`config.mk`:
```
export PLATFORM = ihp-sg13g2
export DESIGN_NAME = bishift_sched_8
export DESIGN_NICKNAME = d
export VERILOG_FILES = /design/src/rtl/bishift_sched_8_pkg.sv /design/src/rtl/bishift_series_8.sv /design/src/rtl/bishift_sched_8.sv
export SDC_FILE = /design/constraint.sdc
export NUM_CORES = 1
export LEC_CHECK = 0
export BUFFER_PORTS_ARGS = -buffer_cell sg13g2_buf_4
export CORE_MARGIN = 22
export CORE_UTILIZATION = 43
export DETAILED_ROUTE_END_ITERATION = 8
export PLACE_DENSITY = 0.61
export SLEW_MARGIN = 20
export SYNTH_ARGS = -nofsm -noshare
export SYNTH_HDL_FRONTEND = slang
export SYNTH_SLANG_ARGS = --single-unit
```
`constraint.sdc`:
```
create_clock -name clk -period 2.32 [get_ports clk]
set_clock_uncertainty 0.05 [all_clocks]
set_input_delay 0.116 -clock clk [delete_from_list [all_inputs] [get_ports clk]]
set_output_delay 0.116 -clock clk [all_outputs]
set_load 0.05 [all_outputs]
```
`src/rtl/bishift_sched_8_pkg.sv`:
```
// Shared constants and state encoding for the bishift_sched_8 scheduler slice.
// The shifter datapath and the scheduler both import this package.
package bishift_sched_8_pkg;

  localparam int DATA_W = 8;
  localparam int AMT_W  = 3;

  localparam logic [1:0] ST_IDLE  = 2'd0;
  localparam logic [1:0] ST_PASS1 = 2'd1;
  localparam logic [1:0] ST_PASS2 = 2'd2;
  localparam logic [1:0] ST_DONE  = 2'd3;

  typedef enum logic [1:0] {
    IDLE  = ST_IDLE,
    PASS1 = ST_PASS1,
    PASS2 = ST_PASS2,
    DONE  = ST_DONE
  } state_e;

endpackage

```
`src/rtl/bishift_series_8.sv`:
```
// Combinational 8-bit bidirectional logical shifter built as three series
// stages (1, 2, 4); vacated bit positions are filled with zeros.
module bishift_series_8
  import bishift_sched_8_pkg::*;
(
  input  logic [DATA_W-1:0] data,
  input  logic [AMT_W-1:0]  s_sel,
  input  logic              right,
  output logic [DATA_W-1:0] out
);

  logic [DATA_W-1:0] st1;
  logic [DATA_W-1:0] st2;

  always_comb begin
    st1 = data;
    if (s_sel[0]) st1 = right ? (data >> 1) : (data << 1);
    st2 = st1;
    if (s_sel[1]) st2 = right ? (st1 >> 2) : (st1 << 2);
    out = st2;
    if (s_sel[2]) out = right ? (st2 >> 4) : (st2 << 4);
  end

endmodule

```
`src/rtl/bishift_sched_8.sv`:
```
// Two-requester scheduler around one shared bishift_series_8: logical shifts
// take one shifter pass, rotates take two opposite-direction passes ORed.
module bishift_sched_8
  import bishift_sched_8_pkg::*;
#(
  parameter bit RR_EN = 1'b1
) (
  input  logic              clk,
  input  logic              rst,
  input  logic              req0_valid,
  output logic              req0_ready,
  input  logic [DATA_W-1:0] req0_data,
  input  logic [AMT_W-1:0]  req0_amt,
  input  logic              req0_right,
  input  logic              req0_rot,
  input  logic              req1_valid,
  output logic              req1_ready,
  input  logic [DATA_W-1:0] req1_data,
  input  logic [AMT_W-1:0]  req1_amt,
  input  logic              req1_right,
  input  logic              req1_rot,
  output logic              res_valid,
  input  logic              res_ready,
  output logic [DATA_W-1:0] res_data,
  output logic              res_id
);

  // Handshakes: a request transfers on the rising edge where reqX_valid and
  // reqX_ready are both high; the result transfers where res_valid and
  // res_ready are both high. Valid and payload must be held until ready.

  state_e            state;
  state_e            state_nx;
  logic [DATA_W-1:0] op_data;
  logic [AMT_W-1:0]  op_amt;
  logic              op_right;
  logic              op_rot;
  logic              op_id;
  logic              last_grant;
  logic [DATA_W-1:0] acc;

  logic              accept;
  logic              grant_id;
  logic [AMT_W-1:0]  sh_amt;
  logic              sh_right;
  logic [DATA_W-1:0] sh_out;

  // last_grant==1 means requester 0 holds priority on a tie.
  always_comb begin
    req0_ready = !rst && (state == IDLE) && req0_valid &&
                 (!req1_valid || last_grant || !RR_EN);
    req1_ready = !rst && (state == IDLE) && req1_valid && !req0_ready;
    accept     = req0_ready || req1_ready;
    grant_id   = req1_ready;
  end

  // Second rotate pass: 8-n wraps naturally in AMT_W bits (n is never 0 here).
  always_comb begin
    sh_amt   = op_amt;
    sh_right = op_right;
    if (state == PASS2) begin
      sh_amt   = AMT_W'(0) - op_amt;
      sh_right = !op_right;
    end
  end

  bishift_series_8 u_shift (
    .data  (op_data),
    .s_sel (sh_amt),
    .right (sh_right),
    .out   (sh_out)
  );

  always_comb begin
    state_nx = state;
    case (state)
      IDLE:    if (accept) state_nx = PASS1;
      PASS1:   state_nx = (op_rot && (op_amt != '0)) ? PASS2 : DONE;
      PASS2:   state_nx = DONE;
      DONE:    if (res_ready) state_nx = IDLE;
      default: state_nx = IDLE;
    endcase
  end

  always_ff @(posedge clk) begin
    if (rst) begin
      state      <= IDLE;
      op_data    <= '0;
      op_amt     <= '0;
      op_right   <= 1'b0;
      op_rot     <= 1'b0;
      op_id      <= 1'b0;
      last_grant <= 1'b1;
      acc        <= '0;
    end else begin
      state <= state_nx;
      case (state)
        IDLE: begin
          if (accept) begin
            op_data    <= grant_id ? req1_data  : req0_data;
            op_amt     <= grant_id ? req1_amt   : req0_amt;
            op_right   <= grant_id ? req1_right : req0_right;
            op_rot     <= grant_id ? req1_rot   : req0_rot;
            op_id      <= grant_id;
            last_grant <= grant_id;
          end
        end
        PASS1:   acc <= sh_out;
        PASS2:   acc <= acc | sh_out;
        default: ;
      endcase
    end
  end

  assign res_valid = (state == DONE);
  assign res_data  = acc;
  assign res_id    = op_id;

endmodule

```
==> results of run 1 <==
-- power breakdown --
part           internal, mW  switching (mW)
Clock                0.0839           0.106
Sequential            0.664          0.0503
Combinational         0.216           0.297
-- metrics by stage --
stage / area [sq um] / setup WS, ps / cells / hold slack (ps) / power [mW]
2_1_floorplan: 4140 / 976 / 329 / 219 / 1.07
3_3_place_gp: 4780 / 793 / 379 / 215 / 1.23
4_1_cts: 4870 / 735 / 387 / 7.44 / 1.43
5_1_grt: 4870 / 591 / 387 / 1.07 / 1.50
6_report: 4870 / 701 / 387 / 13.4 / 1.42
3_5_place_dp: 4780 / 743 / 379 / 219 / 1.23
-- layout by cell type (no fill, tap or decap), types with 14 or more instances in the layout --
cell type | netlist | routed
a21oi_1 | 26 | 26
buf_1 | 16 | 28
buf_4 | 1 | 47
dfrbpq_1 | 25 | 25
inv_1 | 11 | 14
mux2_1 | 19 | 19
nand2_1 | 30 | 30
nand3_1 | 16 | 16
nor2_1 | 40 | 40
nor3_1 | 15 | 15
o21ai_1 | 28 | 28
tiehi | 1 | 25
-- layer usage --
layer | routed length (microns) | up-vias | part of all wire
Metal1 | - | 1235 | -
Metal2 | 4310 | 1085 | 0.46
Metal3 | 4370 | 97 | 0.47
Metal4 | 685 | 0 | 0.073
Metal5 | 0 | - | 0
-- sequential cells by signal (all words and copies together) (netlist names) --
signal and flops:
state 2, last_grant 1, res_data 8, op_rot 1, op_data 8, res_id 1, op_amt 3, op_right 1
-- worst paths after layout --
check,slack [ps],cells past startpoint,endpoint
worst max-delay path,700,7,res_data[1]$_SDFFE_PP0P_
worst min-delay path,10,2,op_rot$_SDFFE_PP0P_
worst max register to register,700,7,res_data[1]$_SDFFE_PP0P_
worst min register to register,260,2,res_id$_SDFFE_PP0P_
-- cell families after synthesis --
group	after synthesis
AND/OR/NAND/NOR	145
AO/OA/AOI/OAI	78
buffers and inverters	31
flip-flops	25
multiplexers	20
XOR/XNOR	5
other	1
-- layout make-up --
cell class	count	area, sq um
clock buffer	5	72.6
clock inverter	3	16.3
fill	550	4160
inverter	11	59.9
multi-input combinational	248	2500
sequential	25	1220
tie	25	181
timing repair buffer	70	813
-- worst reg2reg max path, delay by kind of cell, from the launching register on --
kind | cells | stage delay (ps)
AO/OA/AOI/OAI | 2 | 230
XOR/XNOR | 1 | 270
buffers and inverters | 1 | 210
flip-flops | 1 | 200
AND/OR/NAND/NOR | 3 | 520
==> results.json, run 1 <==
{
  "yosys_warnings": 1,
  "peakVddDrop_mv": 2.60,
  "crit_top_cell": "a221oi_1",
  "grt_busiest_layer": "Metal2",
  "seq_area_frac_synth": 0.309,
  "grt.metal3_usage": 0.110,
  "hold_viol_final": 0,
  "ys_ff_latch": 25,
  "worstPathMaxFanout": 8,
  "ctsResizeCount": 0,
  "p_leak_nw": 280,
  "syn_inst": 305,
  "drcViolationCount": 0,
  "cap_violations": 0,
  "die_area_sq_mm": 0.0196,
  "tightest_slew_ps": 368,
  "drt_iter0_markers": 178,
  "synthMuxAreaShare": 0.0966,
  "crit_type": "flop to flop",
  "nWellTaps": 0,
  "area_growth_pct": 22.8,
  "synth_commonest_cells": "40 x nor2_1, 30 x nand2_1, 28 x o21ai_1, 26 x a21oi_1, 25 x dfrbpq_1",
  "first_global_vias": 2425,
  "place.gp.congestion": 0.543,
  "path_clk_slew_ps": 50,
  "status": "finished, final reports clean",
  "drive_gt1_frac": 0.124,
  "cts_buffers": 5,
  "syn_area_sq_mm": 0.00396,
  "fmax_mhz": 618,
  "fp.dieH_microns": 140,
  "vias_per_cell": 6.25,
  "cp.required_ps": 2330,
  "grt_pass1_wl_mm": 15.1,
  "wl_per_cell_microns": 24.2,
  "io-pin-count": 43,
  "fin_crit_sh": 0.698,
  "firstDrtPassIters": 4,
  "drv_fanout": 0,
  "yosysMostFrequentCell": "nor2_1",
  "antenna_found_initial": 0,
  "synth-compound-area-share": 0.199,
  "num_rows": 25,
  "synthFlopType": "dfrbpq_1",
  "syn_avg_cell_area_sq_um": 13.0,
  "synth_xor_xnor_area_share": 0.0183,
  "start_util": 0.439,
  "slew_viol_final": 0,
  "start_kind": "flop",
  "post-route-util": 0.539,
  "grt_max_degree": 9,
  "hp-start": "rst",
  "relSlewSlack": 0.853,
  "root_buffer": "buf_4",
  "synth_cell_types": 30,
  "critPathCaptureType": "flop",
  "slowest_delay_ps": 270,
  "use_metal4": 0.00193,
  "rsz0062_at_grt": "no",
  "cts_hold_buf": 0,
  "synth_top_area_frac": 0.309,
  "yosys.area.top_type": "dfrbpq_1",
  "synth_comb_area_leader": "simple AND/OR/NAND/NOR gates",
  "r2r_start": "state[1]$_SDFFE_PP0P_",
  "core_sq_mm": 0.00903,
  "nets": 417,
  "worstPathCellList": "nor2b_2 -> xnor2_1 -> buf_1 -> or2_1 -> a221oi_1 -> or3_1 -> a221oi_1",
  "antenna_left": 0,
  "cts_buffer_depth": 2,
  "drt-total-wl_mm": 9.37,
  "crit_arrival_ps": 1620,
  "vias": 2417,
  "fin_crit_ps": 1620,
  "chipWidth_microns": 140,
  "yosys-top-cells-area": "dfrbpq_1 31%, mux2_1 8.7%, nor2_1 7.3%",
  "p_per_area_mw_per_mm2": 291,
  "cts_tree": "done",
  "setup_tns_ps": 0,
  "crit_family": "simple AND/OR/NAND/NOR gates",
  "clock-sinks": 25,
  "synth-simple-area-share": 0.316,
  "clk_latency_ps": 200,
  "cp-startpoint": "state[1]$_SDFFE_PP0P_",
  "post-cts-setup-buffers": 0,
  "dp_hpwl_mm": 7.52,
  "port-buffer-count": 42,
  "path_buf_inv": 1,
  "insertedDiodeCount": 0,
  "grt_use_total": 0.0681,
  "grtUsagemetal2": 0.168,
  "setup_violations": 0,
  "h-tree-depth": 2,
  "cp_slowest_cell": "xnor2_1",
  "hp-class": "input pin to flop",
  "grt_overflow": 0
}
Power figures use the tool's default switching activity.
==> run 2: changes to the inputs <==
--- a/config.mk
+++ b/config.mk
@@ -5,11 +5,12 @@
 export SDC_FILE = /design/constraint.sdc
 export NUM_CORES = 1
 export LEC_CHECK = 0
+export ABC_AREA = 1
 export BUFFER_PORTS_ARGS = -buffer_cell sg13g2_buf_4
 export CORE_MARGIN = 22
 export CORE_UTILIZATION = 43
 export DETAILED_ROUTE_END_ITERATION = 8
-export PLACE_DENSITY = 0.61
+export PLACE_DENSITY = 0.63
 export SLEW_MARGIN = 20
 export SYNTH_ARGS = -nofsm -noshare
 export SYNTH_HDL_FRONTEND = slang
==> constraint.sdc (replaced) <==
create_clock -name clk -period 1.57 [get_ports clk]
set_clock_uncertainty 0.05 [all_clocks]
set_input_delay 0.0785 -clock clk [delete_from_list [all_inputs] [get_ports clk]]
set_output_delay 0.0785 -clock clk [all_outputs]
set_load 0.05 [all_outputs]
==> run 2 against run 1 <==
Global-route usage is 0.96 points lower. Maximum frequency up 16%. Sequential share of layout area rose by 4.9 points. Design area down 16%. Register-to-register slack worse by 520 ps. Area after synthesis fell by 21%. Clock-buffer cell count did not move. Cell count down 15%. Die area fell by 15%. Flip-flop and latch count is the same. Via count fell by 27%. Wire length down 29%. Critical path type unchanged. Critical endpoint is now res_data[5]$_SDFFE_PP0P_.
==> results.json, run 2 <==
{
  "hp-class": "input pin to flop",
  "critPathCaptureType": "flop",
  "slew_viol_final": 0,
  "dp_hpwl_mm": 5.48,
  "synth_commonest_cells": "37 x o21ai_1, 36 x nand3_1, 34 x nand2_1, 33 x a21oi_1, 25 x dfrbpq_1",
  "clk_latency_ps": 200,
  "yosysMostFrequentCell": "o21ai_1",
  "nWellTaps": 0,
  "p_per_area_mw_per_mm2": 658,
  "cap_violations": 0,
  "insertedDiodeCount": 0,
  "status": "finished, final reports clean",
  "syn_inst": 245,
  "grt_overflow": 0,
  "start_kind": "flop",
  "core_sq_mm": 0.00707,
  "cts_buffers": 5,
  "die_area_sq_mm": 0.0167,
  "p_int_mw": 1.69,
  "place_area_sq_mm": 0.00396,
  "syn_area_sq_mm": 0.00313,
  "grt_use_total": 0.0585,
  "io-pin-count": 43,
  "num_rows": 22,
  "final_cell_mix": "47 x buf_4, 37 x o21ai_1, 36 x nand3_1, 33 x nand2_1, 33 x a21oi_1",
  "root_buffer": "buf_4",
  "yosys-top-cells-area": "dfrbpq_1 39%, o21ai_1 11%, nand3_1 10%",
  "drive_gt1_frac": 0.173,
  "h-tree-depth": 2,
  "cts_tree": "done",
  "relSlewSlack": 0.878,
  "grt_max_degree": 9,
  "tightest_slew_ps": 305,
  "nets": 359,
  "syn_avg_cell_area_sq_um": 12.8,
  "post-route-util": 0.577,
  "p_seq_frac": 0.456,
  "path_clk_slew_ps": 50,
  "setup_violations": 0,
  "fin_crit_ps": 1390,
  "p_leak_nw": 203,
  "chipWidth_microns": 129,
  "start_util": 0.443,
  "synthFlopType": "dfrbpq_1",
  "vias": 1776,
  "cp.required_ps": 1600,
  "hold_viol_final": 0,
  "antenna_left": 0,
  "first_global_vias": 1847,
  "port-buffer-count": 42,
  "power_mw": 2.68,
  "setup_tns_ps": 0,
  "drt-total-wl_mm": 6.65,
  "peakVddDrop_mv": 6.32,
  "layout_commonest_cell": "buf_4",
  "rsz0062_at_grt": "no",
  "pwr-share-comb": 0.445,
  "switchingPower_uw": 991,
  "fill_cells": 432,
  "post-cts-setup-buffers": 0,
  "clock-sinks": 25,
  "seq_area_frac_synth": 0.391,
  "fp.dieH_microns": 129,
  "ys_ff_latch": 25,
  "synth_top_area_frac": 0.391,
  "fmax_mhz": 719,
  "worstPathMaxFanout": 7,
  "switching_share": 0.370,
  "cts_buffer_depth": 2,
  "yosys_warnings": 1,
  "drv_fanout": 0,
  "wl_per_cell_microns": 20.2,
  "rr_worst_depth": 12,
  "place.gp.congestion": 0.526,
  "fin_crit_sh": 0.886,
  "crit_type": "flop to flop",
  "drt_iter0_markers": 81,
  "grt_pass1_wl_mm": 10.8,
  "yosys.area.top_type": "dfrbpq_1",
  "synth_cell_types": 21,
  "clkPwrFrac": 0.099,
  "antenna_found_initial": 0,
  "drcViolationCount": 0,
  "design_area_sq_mm": 0.00407,
  "area_growth_pct": 30.1,
  "hold_depth": 3,
  "firstDrtPassIters": 4,
  "crit_arrival_ps": 1420,
  "vias_per_cell": 5.40
}
==> run 2: cell types whose count changed after synthesis, sizes merged, moves of 9 or more <==
cell | previous run | this run
nor2 | 40 | 11
nand3 | 16 | 36
mux2 | 19 | 0
nor3 | 15 | 1
buf | 20 | 11
inv | 11 | 20
o21ai | 28 | 37
==> run 2: kinds of logic (layout without fill, tap and decap cells) <==
kind of cell              count (synthesis)  in the layout  share of synthesized area
and+or+nand+nor                         107            107                      0.289
other                                     1             25                    0.00232
AOI/OAI and AO/OA                        78             78                      0.235
xor gates and xnor gates                  3              3                     0.0139
DFF                                      25             25                      0.391
buffers and inverters                    31             91                     0.0689
==> run 2: area by class of cell <==
cell class	instances	area, sq um	area share
Multi-Input combinational cell	188	1690	0.414
Sequential cell	25	1220	0.301
Timing Repair Buffer	63	777	0.191
Tie cell	25	181	0.0445
Inverter	20	114	0.0281
Clock buffer	5	72.6	0.0178
Clock inverter	3	16.3	0.00401
==> run 2: path summary, 6_finish.rpt <==
| kind | start | end | slack (ps) |
|---|---|---|---|
| worst min-delay path | req1_rot | op_rot$_SDFFE_PP0P_ | 40 |
| worst max register to register | state[0]$_SDFFE_PP0P_ | res_data[5]$_SDFFE_PP0P_ | 180 |
| worst max-delay path | state[0]$_SDFFE_PP0P_ | res_data[5]$_SDFFE_PP0P_ | 180 |
| worst min register to register | op_amt[2]$_SDFFE_PP0P_ | op_amt[2]$_SDFFE_PP0P_ | 300 |
==> run 2: worst max-delay path: stages, from the launching register on <==
cell and delay [ps]:
dfrbpq_1 230, inv_1 70, nand2_1 100, nand2_2 90, nand2_2 110, buf_1 130
nor2_2 130, nand3_1 130, nand2_1 60, nor2b_1 40, nor2_1 60, nor2_1 40
nor2_1 40
==> run 2: metal layers <==
layer | part of all wire | routed length, microns | track usage
Metal3 | 0.45 | 2990 | 0.0926
Metal4 | 0.0090 | 60 | 0
Metal5 | 0 | 0 | 0
Metal2 | 0.54 | 3590 | 0.148
==> run 2: power by group through the flow <==
stage | registers [mW] | clock network, mW | logic, mW
floorplan | 1.30 | 0 | 0.764
global placement | 1.23 | 0 | 1.19
detailed placement | 1.23 | 0 | 1.18
CTS | 1.22 | 0.277 | 1.19
global route | 1.24 | 0.303 | 1.33
finish | 1.22 | 0.266 | 1.19
==> run 2: repair_timing <==
action	CTS	global route
hold buffers	1	0
endpoints found under the setup margin	0	14
gates resized for setup	0	3
hold endpoints to repair	3	0
==> run 2: stage by stage <==
stage	setup slack, ps	cells	hold WS [ps]
2_1_floorplan	315	269	81.2
3_3_place_gp	192	320	178
3_5_place_dp	141	320	176
4_1_cts	123	329	22.3
5_1_grt	7.86	329	26.0
6_report	179	329	40.7
==> run 3: changes to the inputs <==
--- a/config.mk
+++ b/config.mk
@@ -11,6 +11,7 @@
 export CORE_UTILIZATION = 43
 export DETAILED_ROUTE_END_ITERATION = 8
 export PLACE_DENSITY = 0.63
+export REMOVE_ABC_BUFFERS = 1
 export SLEW_MARGIN = 20
 export SYNTH_ARGS = -nofsm -noshare
 export SYNTH_HDL_FRONTEND = slang
==> run 3 against run 2 <==
First-iteration DRC count is 12% higher. Utilization stayed put. Maximum frequency is 0.55% higher. Cell count is 0.30% lower. Non-clock buffer count is 1 lower. Hold slack better by 5.8 ps. Clock-buffer cell count stayed put. Critical path depth is 2 lower.
==> results.json, run 3 (synthesized netlist as in run 2, its figures left out) <==
{
  "status": "finished, final reports clean",
  "power_mw": 2.67,
  "rsz0062_at_grt": "no",
  "hold_viol_final": 0,
  "p_per_area_mw_per_mm2": 655,
  "antenna_found_initial": 0,
  "crit_arrival_ps": 1400,
  "p_leak_nw": 207,
  "cap_violations": 0,
  "fin_hold_ws_ps": 46.5,
  "fp.dieH_microns": 129,
  "clkPwrFrac": 0.101,
  "vias": 1795,
  "rr_worst_depth": 10,
  "relSlewSlack": 0.918,
  "drv_fanout": 0,
  "r2r_slack_ps": 190,
  "hold_depth": 3,
  "multi_input_area_sq_mm": 0.00169,
  "pwr-share-comb": 0.444,
  "port-buffer-count": 42,
  "fin_crit_sh": 0.881,
  "antenna_left": 0,
  "setup_violations": 0,
  "vias_per_cell": 5.47,
  "seq_area_sq_mm": 0.00122,
  "hp-start": "req0_rot",
  "worstPathCellList": "inv_1 -> nand2_1 -> nor2_1 -> inv_1 -> nor2b_1 -> nor2_1 -> inv_1 -> buf_1 -> o21ai_1 -> a21oi_1",
  "place_inst": 318,
  "r2r_start": "state[0]$_SDFFE_PP0P_",
  "stdcell_count": 328,
  "cp_slowest_cell": "dfrbpq_1",
  "p_seq_frac": 0.456,
  "fin_crit_ps": 1380,
  "fmax_mhz": 723,
  "place_ws_ps": 122,
  "crit_type": "flop to flop",
  "dp_hpwl_mm": 5.34,
  "layout_commonest_cell": "buf_4",
  "hp-class": "input pin to flop",
  "first_global_vias": 1872,
  "slew_viol_final": 0,
  "hold_end": "op_rot$_SDFFE_PP0P_",
  "fill_cells": 411,
  "peakVddDrop_mv": 4.13,
  "wl_per_cell_microns": 19.9,
  "drt-total-wl_mm": 6.53,
  "nets": 358,
  "path_clk_slew_ps": 50,
  "place.gp.congestion": 0.509,
  "setup_ws_ps": 187,
  "critPathCaptureType": "flop",
  "start_util": 0.443,
  "start_kind": "flop",
  "clk_latency_ps": 200,
  "setup_tns_ps": 0,
  "die_area_sq_mm": 0.0167,
  "grt_pass1_wl_mm": 10.4,
  "final_cell_mix": "47 x buf_4, 37 x o21ai_1, 36 x nand3_1, 33 x nand2_1, 33 x a21oi_1",
  "drt_iter0_markers": 91,
  "root_buffer": "buf_4",
  "path_buf_inv": 4,
  "switchingPower_uw": 990,
  "grt_use_total": 0.0557,
  "clock-sinks": 25,
  "area_growth_pct": 30.1,
  "h-tree-depth": 2,
  "worstReg2RegEnd": "op_data[7]$_SDFFE_PP0P_",
  "chipWidth_microns": 129,
  "crit_family": "buffers and inverters",
  "grt_max_degree": 9,
  "core_sq_mm": 0.00707,
  "switching_share": 0.371,
  "cts_tree": "done",
  "slowest_delay_ps": 230,
  "p_int_mw": 1.68,
  "firstDrtPassIters": 4,
  "route.metal4.wl_microns": 124,
  "num_rows": 22,
  "tightest_slew_ps": 206,
  "wl_metal2_mm": 3.54,
  "cp.required_ps": 1590,
  "cts_buffers": 5,
  "io-pin-count": 43,
  "nWellTaps": 0,
  "crit_top_cell": "inv_1",
  "insertedDiodeCount": 0,
  "cts_buffer_depth": 2,
  "grt_overflow": 0,
  "dr_wl_metal3_mm": 2.87,
  "drcViolationCount": 0,
  "drive_gt1_frac": 0.171,
  "worstPathMaxFanout": 8
}
==> run 3: cell types whose count changed in the layout (fill, tap and decap cells not counted), sizes merged <==
cell	change
buf	-2
dlygate4sd3	+1
==> run 3: metrics by stage <==
stage           util  cell area, sq um
3_5_place_dp   0.558              3940
4_1_cts        0.576              4070
6_report       0.577              4070
2_1_floorplan      -              3200
5_1_grt        0.577              4070
3_3_place_gp   0.558              3940
==> run 3: layout make-up <==
type,count,share of cell area
Clock buffer,5,0.0178
Multi-Input combinational cell,188,0.414
Clock inverter,3,0.00401
Timing Repair Buffer,62,0.191
Inverter,20,0.0281
Sequential cell,25,0.301
Tie cell,25,0.0445
==> run 3: what timing repair did <==
| item | in CTS | in global routing |
|---|---|---|
| resized for setup | 0 | 3 |
| setup endpoints to repair | 0 | 7 |
| hold buffers | 2 | 0 |
| setup buffers | 0 | 0 |
| hold endpoints to repair | 3 | 0 |
==> run 3: worst max-delay path by stage <==
stage,from,to,cells past startpoint
after CTS,state[0]$_SDFFE_PP0P_,res_data[5]$_SDFFE_PP0P_,12
after global placement,state[0]$_SDFFE_PP0P_,res_data[5]$_SDFFE_PP0P_,12
after detailed placement,state[0]$_SDFFE_PP0P_,res_data[5]$_SDFFE_PP0P_,12
after global routing,state[0]$_SDFFE_PP0P_,req1_ready,9
final,state[0]$_SDFFE_PP0P_,op_data[7]$_SDFFE_PP0P_,10
after floorplan,state[0]$_SDFFE_PP0P_,op_rot$_SDFFE_PP0P_,10
==> run 3: tightest hold or removal path: stages <==
cell     delay (ps)
buf_4            60
a22oi_1          60
a21oi_1          60
==> run 3: power groups by stage <==
stage	Sequential (mW)	Clock, mW	Combinational [mW]
after detailed placement	1.23	0	1.17
final	1.22	0.269	1.18
after CTS	1.22	0.277	1.18
after global routing	1.24	0.304	1.32
after floorplan	1.30	0	0.714
after global placement	1.23	0	1.17
==> run 3: per-layer routing <==
| metal | share of wire | GRT usage | up-vias |
|---|---|---|---|
| Metal2 | 0.54 | 0.139 | 778 |
| Metal4 | 0.019 | 0 | 0 |
| Metal1 | - | - | 990 |
| Metal3 | 0.44 | 0.0898 | 27 |
| Metal5 | 0 | 0 | - |
